`src/rtl/frame_buffer_port.sv`:
```
// ---------------------------------------------------------------------------
// frame_buffer_port
//
// Memory-side responder for the alpha blender's pixel interface. Per-pixel
// read/write requests are queued in a small command FIFO and replayed as
// 32-bit word transactions on an Avalon-MM-style master. The block also owns
// double buffering: an end-of-frame pulse drains outstanding traffic, swaps
// front and back buffers and then re-grants frame_ready.
//
// Ports
//   clk, reset            system clock, asynchronous active-high reset
//   pixel_number          pixel index of the request (19 bits)
//   read, write           request strobes, at most one request per cycle
//   write_r/g/b           colour for write requests
//   read_r/g/b            returned colour, valid with read_valid
//   read_valid            one-cycle read return pulse
//   cmd_full              FIFO full; the requester must not strobe
//   o_frame_ready         blender end-of-frame pulse
//   frame_ready           back buffer writable, a new frame may start
//   front_base            byte base address of the displayed buffer
//   proto_err             sticky protocol-violation flag
//   avm_*                 Avalon-MM master towards the frame memory
// ---------------------------------------------------------------------------
module frame_buffer_port #(
    parameter int unsigned PIXELS     = 307200,
    parameter logic [31:0] BUF0_BASE  = 32'h0000_0000,
    parameter logic [31:0] BUF1_BASE  = 32'h0012_C000,
    parameter int unsigned FIFO_DEPTH = 4
) (
    input  logic        clk,
    input  logic        reset,
    input  logic [18:0] pixel_number,
    input  logic        read,
    input  logic        write,
    input  logic [7:0]  write_r,
    input  logic [7:0]  write_g,
    input  logic [7:0]  write_b,
    output logic [7:0]  read_r,
    output logic [7:0]  read_g,
    output logic [7:0]  read_b,
    output logic        read_valid,
    output logic        cmd_full,
    input  logic        o_frame_ready,
    output logic        frame_ready,
    output logic [31:0] front_base,
    output logic        proto_err,
    output logic [31:0] avm_address,
    output logic        avm_read,
    output logic        avm_write,
    output logic [31:0] avm_writedata,
    input  logic [31:0] avm_readdata,
    input  logic        avm_readdatavalid,
    input  logic        avm_waitrequest
);

    localparam int PTR_W = (FIFO_DEPTH > 1) ? $clog2(FIFO_DEPTH) : 1;
    localparam int CNT_W = PTR_W + 1;
    localparam logic [CNT_W-1:0] FULL_CNT = CNT_W'(FIFO_DEPTH);

    typedef struct packed {
        logic        is_write;
        logic        in_range;
        logic [31:0] addr;
        logic [23:0] rgb;
    } cmd_t;

    typedef enum logic [1:0] {
        ST_RUN,
        ST_DRAIN,
        ST_SWAP
    } state_t;

    // -----------------------------------------------------------------------
    // State
    // -----------------------------------------------------------------------
    cmd_t             fifo_mem [FIFO_DEPTH];
    logic [PTR_W-1:0] wr_ptr;
    logic [PTR_W-1:0] rd_ptr;
    logic [CNT_W-1:0] count;
    logic [CNT_W-1:0] count_next;
    logic             rd_pending;   // one bus read issued, data not yet back
    logic             sel;          // 0: front=BUF0/back=BUF1, 1: reversed
    state_t           state;
    state_t           state_next;

    // -----------------------------------------------------------------------
    // Request side
    // -----------------------------------------------------------------------
    logic        strobe;
    logic        enq;
    logic [31:0] back_base;
    cmd_t        new_cmd;

    assign strobe    = read | write;
    assign enq       = strobe && (state == ST_RUN) && !cmd_full;
    assign back_base = sel ? BUF0_BASE : BUF1_BASE;

    // A simultaneous read+write is queued as the write; the read is dropped.
    always_comb begin
        new_cmd          = '0;
        new_cmd.is_write = write;
        new_cmd.in_range = (32'(pixel_number) < PIXELS);
        new_cmd.addr     = back_base + {11'b0, pixel_number, 2'b00};
        new_cmd.rgb      = {write_r, write_g, write_b};
    end

    // -----------------------------------------------------------------------
    // Issue side: the bus command is taken straight from the FIFO head, so it
    // is stable for as long as waitrequest keeps the head from popping.
    // -----------------------------------------------------------------------
    cmd_t head;
    logic fifo_empty;
    logic head_ready;
    logic cmd_valid;
    logic pop;
    logic pop_oor;
    logic pop_rd;

    assign head       = fifo_mem[rd_ptr];
    assign fifo_empty = (count == '0);
    assign head_ready = !fifo_empty && !rd_pending;
    assign cmd_valid  = head_ready && head.in_range;
    // Out-of-range entries retire immediately without touching the bus.
    assign pop        = head_ready && (!head.in_range || !avm_waitrequest);
    assign pop_oor    = pop && !head.in_range;
    assign pop_rd     = pop && head.in_range && !head.is_write;

    assign avm_read      = cmd_valid && !head.is_write;
    assign avm_write     = cmd_valid && head.is_write;
    assign avm_address   = cmd_valid ? head.addr : 32'h0;
    assign avm_writedata = (cmd_valid && head.is_write) ? {8'h00, head.rgb} : 32'h0;

    // -----------------------------------------------------------------------
    // Command FIFO
    // -----------------------------------------------------------------------
    always_comb begin
        count_next = count;
        unique case ({enq, pop})
            2'b10:   count_next = count + 1'b1;
            2'b01:   count_next = count - 1'b1;
            default: count_next = count;
        endcase
    end

    // NOTE: sequential state uses non-blocking assignments only, so every
    // flop samples the pre-edge value of every other flop.
    always_ff @(posedge clk or posedge reset) begin
        if (reset) begin
            wr_ptr   <= '0;
            rd_ptr   <= '0;
            count    <= '0;
            cmd_full <= 1'b0;
        end else begin
            if (enq) wr_ptr <= wr_ptr + 1'b1;
            if (pop) rd_ptr <= rd_ptr + 1'b1;
            count    <= count_next;
            cmd_full <= (count_next == FULL_CNT);
        end
    end

    // NOTE: the storage array is deliberately not reset; an entry is only
    // ever read after it has been written, and count gates every use.
    always_ff @(posedge clk) begin
        if (enq) fifo_mem[wr_ptr] <= new_cmd;
    end

    // -----------------------------------------------------------------------
    // Read tracking and return
    // -----------------------------------------------------------------------
    logic rd_return;
    logic unused_rdata_hi;

    // readdatavalid is only honoured while a read is actually outstanding,
    // which also discards a slave's late response after a reset.
    assign rd_return       = rd_pending && avm_readdatavalid;
    assign unused_rdata_hi = ^avm_readdata[31:24];

    always_ff @(posedge clk or posedge reset) begin
        if (reset) begin
            rd_pending <= 1'b0;
        end else if (pop_rd) begin
            rd_pending <= 1'b1;
        end else if (rd_return) begin
            rd_pending <= 1'b0;
        end
    end

    always_ff @(posedge clk or posedge reset) begin
        if (reset) begin
            read_valid <= 1'b0;
            read_r     <= 8'h00;
            read_g     <= 8'h00;
            read_b     <= 8'h00;
        end else begin
            read_valid <= rd_return || (pop_oor && !head.is_write);
            if (rd_return) begin
                read_r <= avm_readdata[23:16];
                read_g <= avm_readdata[15:8];
                read_b <= avm_readdata[7:0];
            end else if (pop_oor && !head.is_write) begin
                read_r <= 8'h00;
                read_g <= 8'h00;
                read_b <= 8'h00;
            end
        end
    end

    // -----------------------------------------------------------------------
    // Protocol error: both strobes at once, strobe while not accepting, or an
    // out-of-range command reaching the head of the FIFO.
    // -----------------------------------------------------------------------
    logic err_set;

    assign err_set = (read && write) || (strobe && !enq) || pop_oor;

    always_ff @(posedge clk or posedge reset) begin
        if (reset) begin
            proto_err <= 1'b0;
        end else if (err_set) begin
            proto_err <= 1'b1;
        end
    end

    // -----------------------------------------------------------------------
    // Frame FSM
    // -----------------------------------------------------------------------
    always_ff @(posedge clk or posedge reset) begin
        if (reset) begin
            state <= ST_RUN;
            sel   <= 1'b0;
        end else begin
            state <= state_next;
            if (state == ST_SWAP) sel <= ~sel;
        end
    end

    // NOTE: next-state defaults are assigned first so no path through the
    // case leaves state_next unassigned and infers a latch.
    always_comb begin
        state_next = state;
        unique case (state)
            ST_RUN:   if (o_frame_ready) state_next = ST_DRAIN;
            // The bus command is derived from the FIFO head, so an empty FIFO
            // with no read outstanding also means the bus is idle.
            ST_DRAIN: if (fifo_empty && !rd_pending) state_next = ST_SWAP;
            ST_SWAP:  state_next = ST_RUN;
            default:  state_next = ST_RUN;
        endcase
    end

    assign frame_ready = (state == ST_RUN);
    assign front_base  = sel ? BUF1_BASE : BUF0_BASE;

endmodule

```
`config.mk`:
```
export PLATFORM = ihp-sg13g2
export DESIGN_NAME = frame_buffer_port
export DESIGN_NICKNAME = d
export VERILOG_FILES = /design/src/rtl/frame_buffer_port.sv
export SDC_FILE = /design/constraint.sdc
export NUM_CORES = 1
export LEC_CHECK = 0
export ABC_AREA = 1
export CORE_MARGIN = 18
export CORE_UTILIZATION = 40
export DETAILED_ROUTE_END_ITERATION = 16
export DONT_BUFFER_PORTS = 1
export SETUP_SLACK_MARGIN = 0.2
export SLEW_MARGIN = 20
export SYNTH_ARGS = -nofsm -noshare
export SYNTH_HDL_FRONTEND = slang
export SYNTH_SLANG_ARGS = --single-unit
```
`constraint.sdc`:
```
create_clock -name clk -period 3.1 [get_ports clk]
set_input_delay 0.465 -clock clk [delete_from_list [all_inputs] [get_ports clk]]
set_output_delay 0.465 -clock clk [all_outputs]
set_load 0.05 [all_outputs]
```
Word-level counts from Yosys, hierarchy flattened
Memories as Yosys holds them, arrays and structs flattened.
Index checks and enable logic that the tools add are counted.
{"block": "op_classes", "bitwise": 2, "reduce_logical": 31, "muxes": 16, "eq_ne": 7, "n_lt_le_gt_ge": 1, "add_sub_neg": 5}
{"cell": "$mux W21", "n": 2}
{"cell": "$mux W32", "n": 1}
{"cell": "$mux W8", "n": 4}
{"cell": "$mux W24", "n": 1}
{"cell": "$add A21 B21 Y22", "n": 1}
{"cell": "$lt A19 B19 Y1 const B", "n": 1}
{"cell": "$logic_and A1 B1 Y1", "n": 15}
{"cell": "$logic_not A1 Y1", "n": 7}
{"cell": "$pmux W3 S2", "n": 1}
{"cell": "$add A2 B1 Y2 const B", "n": 2}
{"cell": "$eq A2 B1 Y1 const B", "n": 2}
{"cell": "$eq A2 B2 Y1 const B", "n": 2}
{"cell": "$logic_or A1 B1 Y1", "n": 4}
{"cell": "$mux W1", "n": 4}
{"cell": "$mux W2", "n": 2}
{"cell": "$ne A2 B2 Y1 const B", "n": 2}
{"cell": "$pmux W2 S2", "n": 1}
{"cell": "$reduce_bool A2 Y1", "n": 2}
{"cell": "$add A3 B1 Y3 const B", "n": 1}
{"cell": "$eq A3 B3 Y1 const B", "n": 1}
{"cell": "$logic_not A3 Y1", "n": 1}
{"cell": "$sub A3 B1 Y3 const B", "n": 1}
{"cell": "$logic_not A2 Y1", "n": 1}
{"cell": "$reduce_and A2 Y1", "n": 1}
{"cell": "2 further kinds", "n": 2}
{"block": "word_totals", "regBits": 38, "ramBits": 192, "mem_count": 1, "wordCells": 75}
{"memory": "fifo_mem", "words": 4, "width": 48, "read_ports": 1, "rd_ports_with_merged_regs": 0, "wr": 1, "line_no": "76", "rtl": "cmd_t fifo_mem [FIFO_DEPTH];"}

Depth between registers and ports, before layout
Gate-level depths: netlist (run 1).
{"block": "logic_depth", "ltp_word": 8, "depth_mapped": 13, "mapped_depth_nobuf": 12}

Worst setup path before layout (run 1)
No wires, ideal clock.
{"block": "synth_timing", "path_kind": "reg2out", "start": "register rd_ptr[0]", "end": "output port avm_writedata[10]", "slack_ps": 1307, "t_required_ps": 2635, "path_buffers": 2, "path_stages_with_launch": 11, "t_arrival_ps": 1328, "cell_sequence": "dfrbpq_1 -> buf_16 -> nand2_1 -> nand3_1 -> nand2_1 -> nor2b_2 -> inv_1 -> nor2_2 -> inv_2 -> buf_4 -> nor2_1"}
{"block": "synth_via", "elab_chain_cells": 4}
{"item": "from (decl)", "line_no": "78", "rtl": "logic [PTR_W-1:0] rd_ptr;"}
{"item": "from (signal assigned)", "line_no": "155", "rtl": "if (pop) rd_ptr <= rd_ptr + 1'b1;"}
{"item": "$mem_v2 Z4 W48 *"}
{"item": "$logic_and A1 B1 Y1", "line_no": "122", "rtl": "assign cmd_valid = head_ready && head.in_range;"}
{"item": "$logic_and A1 B1 Y1 *"}
{"item": "net avm_write", "line_no": "49", "rtl": "output logic avm_write,"}
{"item": "$mux W24 *", "line_no": "131", "rtl": "assign avm_writedata = (cmd_valid && head.is_write) ? {8'h00, head.rgb} : 32'h0;"}
{"item": "to (decl)", "line_no": "50", "rtl": "output logic [31:0] avm_writedata,"}
Mark *: on every way through the listed nets, which the timed path passes. The rest lies on a longest branch.

Worst setup path after layout (run 1)
{"block": "layout_timing", "start": "register rd_ptr[0]", "end": "output port avm_writedata[23]"}
{"block": "layout_via", "elab_chain_cells": 4}
{"item": "$mem_v2 Z4 W48 *"}
{"item": "$logic_and A1 B1 Y1", "line_no": "122"}
{"item": "$logic_and A1 B1 Y1", "line_no": "131"}
{"item": "$mux W24 *", "line_no": "131"}
Every way passes the cells marked *; elsewhere a longest branch is shown, timed or not.

==> results of run 1 <==
area by class of cell:
cell class                 count  area, µm²  area share, %
clock buffer                  33       1390           6.11
clock inverter                 1       7.26         0.0320
inverter                     159        894           3.94
multi-input combinational    723       6620           29.1
sequential                   222      10900           47.9
tie                          232       1680           7.42
timing repair buffer         148       1240           5.44
power by group through the flow:
stage / clock [µW] / combinational, µW / sequential, µW
global placement: 0 / 3890 / 6390
global route: 2370 / 4430 / 6470
floorplan: 0 / 3260 / 6270
finish: 2230 / 3940 / 6380
detailed placement: 0 / 3960 / 6420
CTS: 2270 / 3990 / 6390
kinds of logic after synthesis:
group / after synthesis / share of synthesized area, %
muxes: 39 / 3.56
AOI/OAI and AO/OA: 327 / 15.3
buffers and inverters: 288 / 12.0
and+or+nand+nor: 345 / 13.6
xor gates and xnor gates: 12 / 0.876
DFF: 222 / 54.7
other: 2 / 0.0730
registers in the layout (all words and copies together) (netlist names):
name,count
fifo_mem,184
read_b,8
read_g,8
read_r,8
count,3
rd_ptr,2
state,2
wr_ptr,2
cmd_full,1
proto_err,1
rd_pending,1
read_valid,1
sel,1
metrics by stage:
step,total power (µW),std cells
finish,12500,1518
global route,13300,1518
CTS,12700,1518
detailed placement,10400,1484
global placement,10300,1484
floorplan,9530,1465
cell usage after synthesis, types with 2 or more instances:
| master | count |
|---|---|
| a21oi_1 | 123 |
| a21oi_2 | 3 |
| a22oi_1 | 26 |
| buf_1 | 83 |
| buf_2 | 7 |
| buf_4 | 13 |
| buf_8 | 25 |
| dfrbpq_1 | 222 |
| inv_1 | 153 |
| inv_2 | 3 |
| inv_4 | 2 |
| mux2_1 | 39 |
| nand2_1 | 186 |
| nand2_2 | 8 |
| nand2b_1 | 35 |
| nand3_1 | 26 |
| nand3b_1 | 2 |
| nor2_1 | 76 |
| nor2_2 | 6 |
| nor3_1 | 2 |
| o21ai_1 | 174 |
| xnor2_1 | 12 |
worst reg2reg max path: cells and delay by family, from the launching register on:
family | cells | stage delay (ns)
compound gates | 1 | 0.07
buf+inv | 4 | 0.66
flops | 1 | 0.20
simple gates | 5 | 0.90
routing by layer:
metal	track usage (%)	routed length, µm
Metal2	16.6	19500
Metal3	11.1	15400
Metal4	0.0451	429
Metal5	0	0
worst paths after layout:
kind / endpoint / slack (ns) / depth (start not counted) / startpoint
setup / recovery: avm_writedata[23] / 0.51 / 13 / rd_ptr[0]
hold / removal: rd_pending / 0.24 / 1 / avm_readdatavalid
setup reg to reg: fifo_mem[3][30] / 1.15 / 10 / state[1]
hold reg to reg: fifo_mem[1][34] / 0.30 / 2 / fifo_mem[1][34]
max in group asynchronous: read_g[1] / 2.09 / 3 / reset
min in group asynchronous: sel / 0.46 / 1 / reset
==> results.tsv, run 1 <==
metric	value	unit
status	finished clean	
p_leak	1.74	µW
place_ws	0.787	ns
comb_power_share	31.4	%
fillers	2907	
hold_viol_final	0	
p_sw	4010	µW
ys_top_cells_by_area	dfrbpq_1, o21ai_1, nand2_1	
fmax	386	MHz
drc_errors	0	
io_buffers	0	
clk_pin_slew	0.03	ns
synthesis.area	19900	µm²
placed_area	21300	µm²
fin_util	46.5	%
cts_tree	built	
hold_slack	0.242	ns
worst-setup-path-type	reg2out	
die_h	259	µm
place.gp.congestion	0.521	
grt_usage	6.80	%
clkPwrFrac	17.8	%
yosysSeqAreaShare	54.7	%
insertion_delay	0.30	ns
tightest_slew	0.865	ns
netlist_instances	1235	
synth_cell_type_count	31	
swShare	31.9	%
place.detailed.hpwl	27.8	mm
ctsHoldBuffers	0	
p_int	8540	µW
layout_commonest_cell	dfrbpq_1	
crit_family	buffers and inverters	
n_antenna_cell	0	
wl_per_cell	23.3	µm
grt_pass1_vias	8204	
clock-sinks	222	
slowest_delay	0.31	ns
rsz0062_at_grt	no	
io-pin-count	208	
nWellTaps	0	
area_growth	14.1	%
slew_violations	0	
antenna_left	0	
antenna_found_initial	0	
cts_buffers	33	
die_w	259	µm
fin_area	22700	µm²
initial_core_util	40.7	%
crit_arrival	2.13	ns
grt_pass1_wl	54.5	mm
synth_ff_type	dfrbpq_1	
fin_crit	2.59	ns
synth_top_area_cell	dfrbpq_1	
crit_fanout	8	
cts_htree_levels	2	
yosys_warnings	1	
crit_buf_inv	7	
drive_gt1_share	5.53	%
num_vias	8000	
final_cell_mix	dfrbpq_1, nand2_1, tiehi	
cts_buffer_depth	3	
cp_cell_sequence	inv_8 -> buf_1 -> nand2_2 -> nand3_1 -> nand2_1 -> nor2b_2 -> inv_1 -> nor2_2 -> inv_2 -> buf_1 -> buf_1 -> nor2_1 -> buf_2	
critPathLaunchType	register	
period_share	83.6	%
coreArea	48800	µm²
syn_avg_cell_area	16.1	µm²
p_per_area	553	nW/µm²
rows	58	
crit_required	2.63	ns
setup_tns	0	ns
fin_worst_skew	0.00428	ns
grt-ovfl-total	0	
drt_first_pass_iters	5	
maxSlewHeadroom	65.5	%
synth.ff_latch_count	222	
worstSetupEndpointType	output pin	
hold_path.class	in2reg	
setup_viol	0	
via_per_inst	5.27	
netlist.area_leader.share	54.7	%
cts-root-buf	buf_8	
crit_slowest_cell	dfrbpq_1	
cts_resized	0	
drt_iter0_drc	354	
layout.nets	1601	
drv_cap	0	
setup_ws	0.510	ns
routed_wl	35.4	mm
vdd_ir_drop_max	5780	µV
grt_max_degree	9	
drv_fanout	0	
seq_power_share	50.8	%
post_cts.repair.setup_buffers	0	
die_area	67100	µm²
critPathMostFrequentCell	buf_1	
No activity file was read; power rests on OpenSTA's default activity.
==> run 2: changes to the inputs <==
clock period = 2.5 ns   (was 3.1 ns; I/O delays follow)
==> results.tsv, run 2 (same netlist as run 1, synthesis figures left out) <==
metric	value	unit	change
via_per_inst	5.25		-0.39%
p_leak	1.72	µW	-1.1%
crit_slowest_cell	dfrbpq_1		
drive_gt1_share	8.12	%	+2.6 points
grt-ovfl-total	0		unchanged
drv_fanout	0		unchanged
place_ws	0.622	ns	-0.165 ns
grt_usage	6.70	%	-0.10 points
layout.nets	1623		+1.4%
setup_tns	0	ns	unchanged
critPathMostFrequentCell	buf_1		
fin_worst_skew	0.0126	ns	+0.00834 ns
multiInputGateArea	6620	µm²	unchanged
die_h	259	µm	unchanged
place.gp.congestion	0.519		-0.38%
hold_slack	0.160	ns	-0.0811 ns
drc_errors	0		unchanged
clk_pin_slew	0.03	ns	about the same
cts_htree_levels	2		unchanged
nWellTaps	0		unchanged
maxSlewHeadroom	80.4	%	+15 points
fmax	477	MHz	
clock-sinks	222		unchanged
comb_power_share	33.0	%	+1.6 points
layout_commonest_cell	dfrbpq_1		
io_buffers	0		unchanged
insertion_delay	0.31	ns	about the same
io-pin-count	208		unchanged
vdd_ir_drop_max	16900	µV	+190%
routed_wl	35.1	mm	-0.89%
setup_ws	0.404	ns	-0.106 ns
finalPower	15900	µW	+27%
p_per_area	684	nW/µm²	+24%
fillers	2894		-0.45%
status	finished clean		
crit_required	2.12	ns	-0.51 ns
hold_path.class	in2reg		
antenna_left	0		unchanged
cts_buffers	33		unchanged
drv_cap	0		unchanged
worst-setup-path-type	reg2out		
worstSetupEndpointType	output pin		
initial_core_util	40.7	%	unchanged
setup_viol	0		unchanged
clkPwrFrac	17.3	%	-0.5 points
crit_fanout	8		unchanged
die_area	67100	µm²	unchanged
grt_pass1_vias	8350		+1.8%
cp_cell_sequence	buf_2 -> buf_1 -> buf_1 -> buf_1 -> nand2_1 -> a22oi_1 -> nor2_1 -> buf_8		
rsz0062_at_grt	no		
period_share	83.9	%	
ctsHoldBuffers	0		unchanged
n_antenna_cell	0		unchanged
largest_reg_flops	184		unchanged
crit_arrival	1.72	ns	-0.41 ns
cts_tree	built		
p_sw	5000	µW	+25%
seq_power_share	49.7	%	-1.1 points
cts_buffer_depth	3		unchanged
p_int	10900	µW	+28%
slowest_delay	0.27	ns	-0.04 ns
num_vias	8084		+1.1%
crit_buf_inv	5		-2
critPathLaunchType	register		
coreArea	48800	µm²	unchanged
swShare	31.5	%	-0.48 points
crit_family	buffers and inverters		
grt_max_degree	9		unchanged
place.detailed.hpwl	27.7	mm	-0.44%
drt_first_pass_iters	4		-1
regMostFlops	fifo_mem		
final_cell_mix	dfrbpq_1, nand2_1, tiehi		
seq_area	10900	µm²	unchanged
post_cts.repair.setup_buffers	0		unchanged
fin_crit	2.10	ns	
die_w	259	µm	unchanged
hold_viol_final	0		unchanged
drt_iter0_drc	289		-18%
slew_violations	0		unchanged
rows	58		unchanged
grt_pass1_wl	53.8	mm	-1.2%
area_growth	16.9	%	
wl_per_cell	22.8	µm	-2.3%
tightest_slew	0.493	ns	-0.372 ns
antenna_found_initial	0		unchanged
cts-root-buf	buf_8		
run 2: through the flow:
stage / cells / cell area (µm²) / util (%)
after CTS: 1540 / 23200 / 47.6
final: 1540 / 23300 / 47.6
after global placement: 1506 / 21900 / 44.8
after detailed placement: 1506 / 21900 / 44.8
after floorplan: 1465 / 21600 / -
after global routing: 1540 / 23300 / 47.6
run 2: routing by layer:
metal	vias up	track usage (%)	routed length, µm
Metal1	4477	-	-
Metal2	3530	16.2	19300
Metal3	77	11.0	15400
Metal4	0	0.0709	384
Metal5	-	0	0
run 2: final timing paths:
kind	start	end	slack (ns)	cells past startpoint
max	rd_ptr[0]	avm_writedata[6]	0.40	8
min	avm_readdatavalid	rd_pending	0.16	1
max reg2reg	state[1]	fifo_mem[3][40]	0.70	8
min reg2reg	fifo_mem[2][22]	fifo_mem[2][22]	0.30	2
max in group asynchronous	reset	read_b[6]	1.69	3
min in group asynchronous	reset	sel	0.32	1
run 2: area by class of cell:
type                       instances  area share, %
inverter                         159           3.85
tie                              232           7.24
clock buffer                      33           5.97
sequential                       222           46.8
timing repair buffer             170           7.69
multi-input combinational        723           28.5
clock inverter                     1         0.0312
run 2: timing repair:
action,4_1_cts,5_1_grt
endpoints found under the hold margin,0,0
gates resized for setup,0,5
endpoints found under the setup margin,0,23
run 2: power by group through the flow:
stage | Combinational, µW | Sequential [µW] | Clock, µW
after floorplan | 4040 | 7780 | 0
after global placement | 5170 | 7920 | 0
after detailed placement | 5260 | 7960 | 0
after CTS | 5290 | 7920 | 2810
after global routing | 5840 | 8020 | 2930
final | 5240 | 7900 | 2750
==> run 3: changes to the inputs <==
clock period = 1.98 ns   (was 2.5 ns; I/O delays follow)
==> results.tsv, run 3 (same netlist as run 1, synthesis figures left out) <==
metric	value	unit	change
crit_fanout	8		unchanged
place.detailed.hpwl	28.4	mm	+2.4%
swShare	31.7	%	+0.28 points
grt_pass1_vias	8429		+0.95%
grt_usage	7.01	%	+0.31 points
critPathMostFrequentCell	nor2_2		
drive_gt1_share	11.8	%	+3.7 points
p_per_area	882	nW/µm²	+29%
crit_family	buffers and inverters		
worstSetupEndpointType	output pin		
crit_buf_inv	4		-1
finalPower	21100	µW	+33%
vdd_ir_drop_max	23800	µV	+41%
p_sw	6690	µW	+34%
antenna_found_initial	0		unchanged
stdcell_count	1555		+0.97%
drv_fanout	0		unchanged
die_w	259	µm	unchanged
clk_pin_slew	0.03	ns	about the same
antenna_left	0		unchanged
seq_power_share	47.4	%	-2.3 points
dp_cells	1511		+0.33%
tightest_slew	0.844	ns	+0.351 ns
grt_max_degree	9		unchanged
layout_commonest_cell	dfrbpq_1		
cts_buffers	33		unchanged
drt_first_pass_iters	5		+1
fillers	2841		-1.8%
fin_crit	1.79	ns	
cts_tree	built		
cp_cell_sequence	buf_4 -> mux2_1 -> a22oi_1 -> nor2_2 -> inv_4 -> buf_2 -> nor2_2 -> buf_8		
worst-setup-path-type	reg2out		
regMostFlops	fifo_mem		
final_cell_mix	dfrbpq_1, nand2_1, tiehi		
rsz0062_at_grt	yes		
insertion_delay	0.31	ns	about the same
drv_cap	0		unchanged
p_leak	1.70	µW	-1.2%
fin_worst_skew	0.00593	ns	-0.00669 ns
nWellTaps	0		unchanged
die_h	259	µm	unchanged
status	finished clean		
layout.nets	1638		+0.92%
slowest_delay	0.27	ns	about the same
die_area	67100	µm²	unchanged
area_growth	20.1	%	
hold_viol_final	0		unchanged
clkPwrFrac	16.7	%	-0.6 points
slew_violations	0		unchanged
drt_iter0_drc	358		+24%
routed_wl	36.6	mm	+4.3%
initial_core_util	40.7	%	unchanged
p_int	14400	µW	+32%
hold_path.class	in2reg		
coreArea	48800	µm²	unchanged
crit_slowest_cell	dfrbpq_2		
setup_tns	0	ns	unchanged
io-pin-count	208		unchanged
critPathLaunchType	register		
n_antenna_cell	0		unchanged
ctsHoldBuffers	0		unchanged
via_per_inst	5.28		+0.62%
setup_viol	0		unchanged
maxSlewHeadroom	66.3	%	-14 points
fmax	559	MHz	
grt-ovfl-total	0		unchanged
rows	58		unchanged
cts_htree_levels	2		unchanged
cts-root-buf	buf_8		
io_buffers	0		unchanged
crit_required	1.68	ns	-0.44 ns
crit_arrival	1.49	ns	-0.23 ns
wl_per_cell	23.5	µm	+3.3%
drc_errors	0		unchanged
comb_power_share	35.9	%	+2.9 points
cts_buffer_depth	3		unchanged
period_share	90.3	%	
largest_reg_flops	184		unchanged
clock-sinks	222		unchanged
place.gp.congestion	0.513		-1.1%
num_vias	8213		+1.6%
grt_pass1_wl	55.9	mm	+3.9%
-- run 3: cell types whose count changed in the layout (fill, tap and decap cells not counted), moves of 3 or more --
cell     delta
buf_2       -5
a21oi_2    +12
buf_4       +3
buf_8      +19
a21oi_1    -12
nor2_1     -24
buf_1       -3
nor2_2     +24
-- run 3: per-layer routing --
metal	part of all wire (%)	GRT usage (%)	vias up	routed length, µm
Metal3	43	11.4	112	15800
Metal2	55	17.1	3591	20000
Metal4	1.9	0.103	0	701
Metal1	-	-	4510	-
Metal5	0	0	-	0
-- run 3: per-stage QoR --
step           instance area (µm²)  hold WS, ns  util [%]  worst slack (ns)
6_report                     23900       0.0631      48.9             0.192
5_1_grt                      23900       0.0251      48.9            0.0979
4_1_cts                      23700       0.0359      48.5             0.175
3_5_place_dp                 22100        0.291      45.3             0.189
3_3_place_gp                 22100        0.288      45.3             0.211
2_1_floorplan                21600        0.272         -             0.355
-- run 3: layout make-up --
cell class | count | area (µm²) | share of cell area, %
Inverter | 159 | 904 | 3.78
Timing Repair Buffer | 185 | 2260 | 9.45
Multi-Input combinational cell | 723 | 6780 | 28.4
Clock buffer | 33 | 1390 | 5.81
Clock inverter | 1 | 7.26 | 0.0304
Sequential cell | 222 | 10900 | 45.5
Tie cell | 232 | 1680 | 7.05
-- run 3: power by group through the flow --
stage | logic (µW) | registers [µW] | clock network [µW]
global placement | 7010 | 9990 | 0
finish | 7580 | 9990 | 3520
global route | 8360 | 10100 | 3720
detailed placement | 7120 | 10000 | 0
floorplan | 5110 | 9820 | 0
CTS | 7370 | 10000 | 3570
-- run 3: final timing paths --
check | start | to | slack (ns) | cells past startpoint
max in group asynchronous | reset | wr_ptr[1] | 1.26 | 3
min reg2reg | fifo_mem[1][30] | fifo_mem[1][30] | 0.30 | 2
max reg2reg | rd_ptr[0] | read_b[0] | 0.36 | 9
min | avm_readdatavalid | rd_pending | 0.06 | 1
min in group asynchronous | reset | read_r[0] | 0.30 | 1
max | rd_ptr[0] | avm_writedata[13] | 0.19 | 8
-- run 3: what timing repair did --
item,in CTS,in global routing
setup buffers,7,3
setup endpoints to repair,46,45
pin swaps,3,3
gates resized for setup,44,38
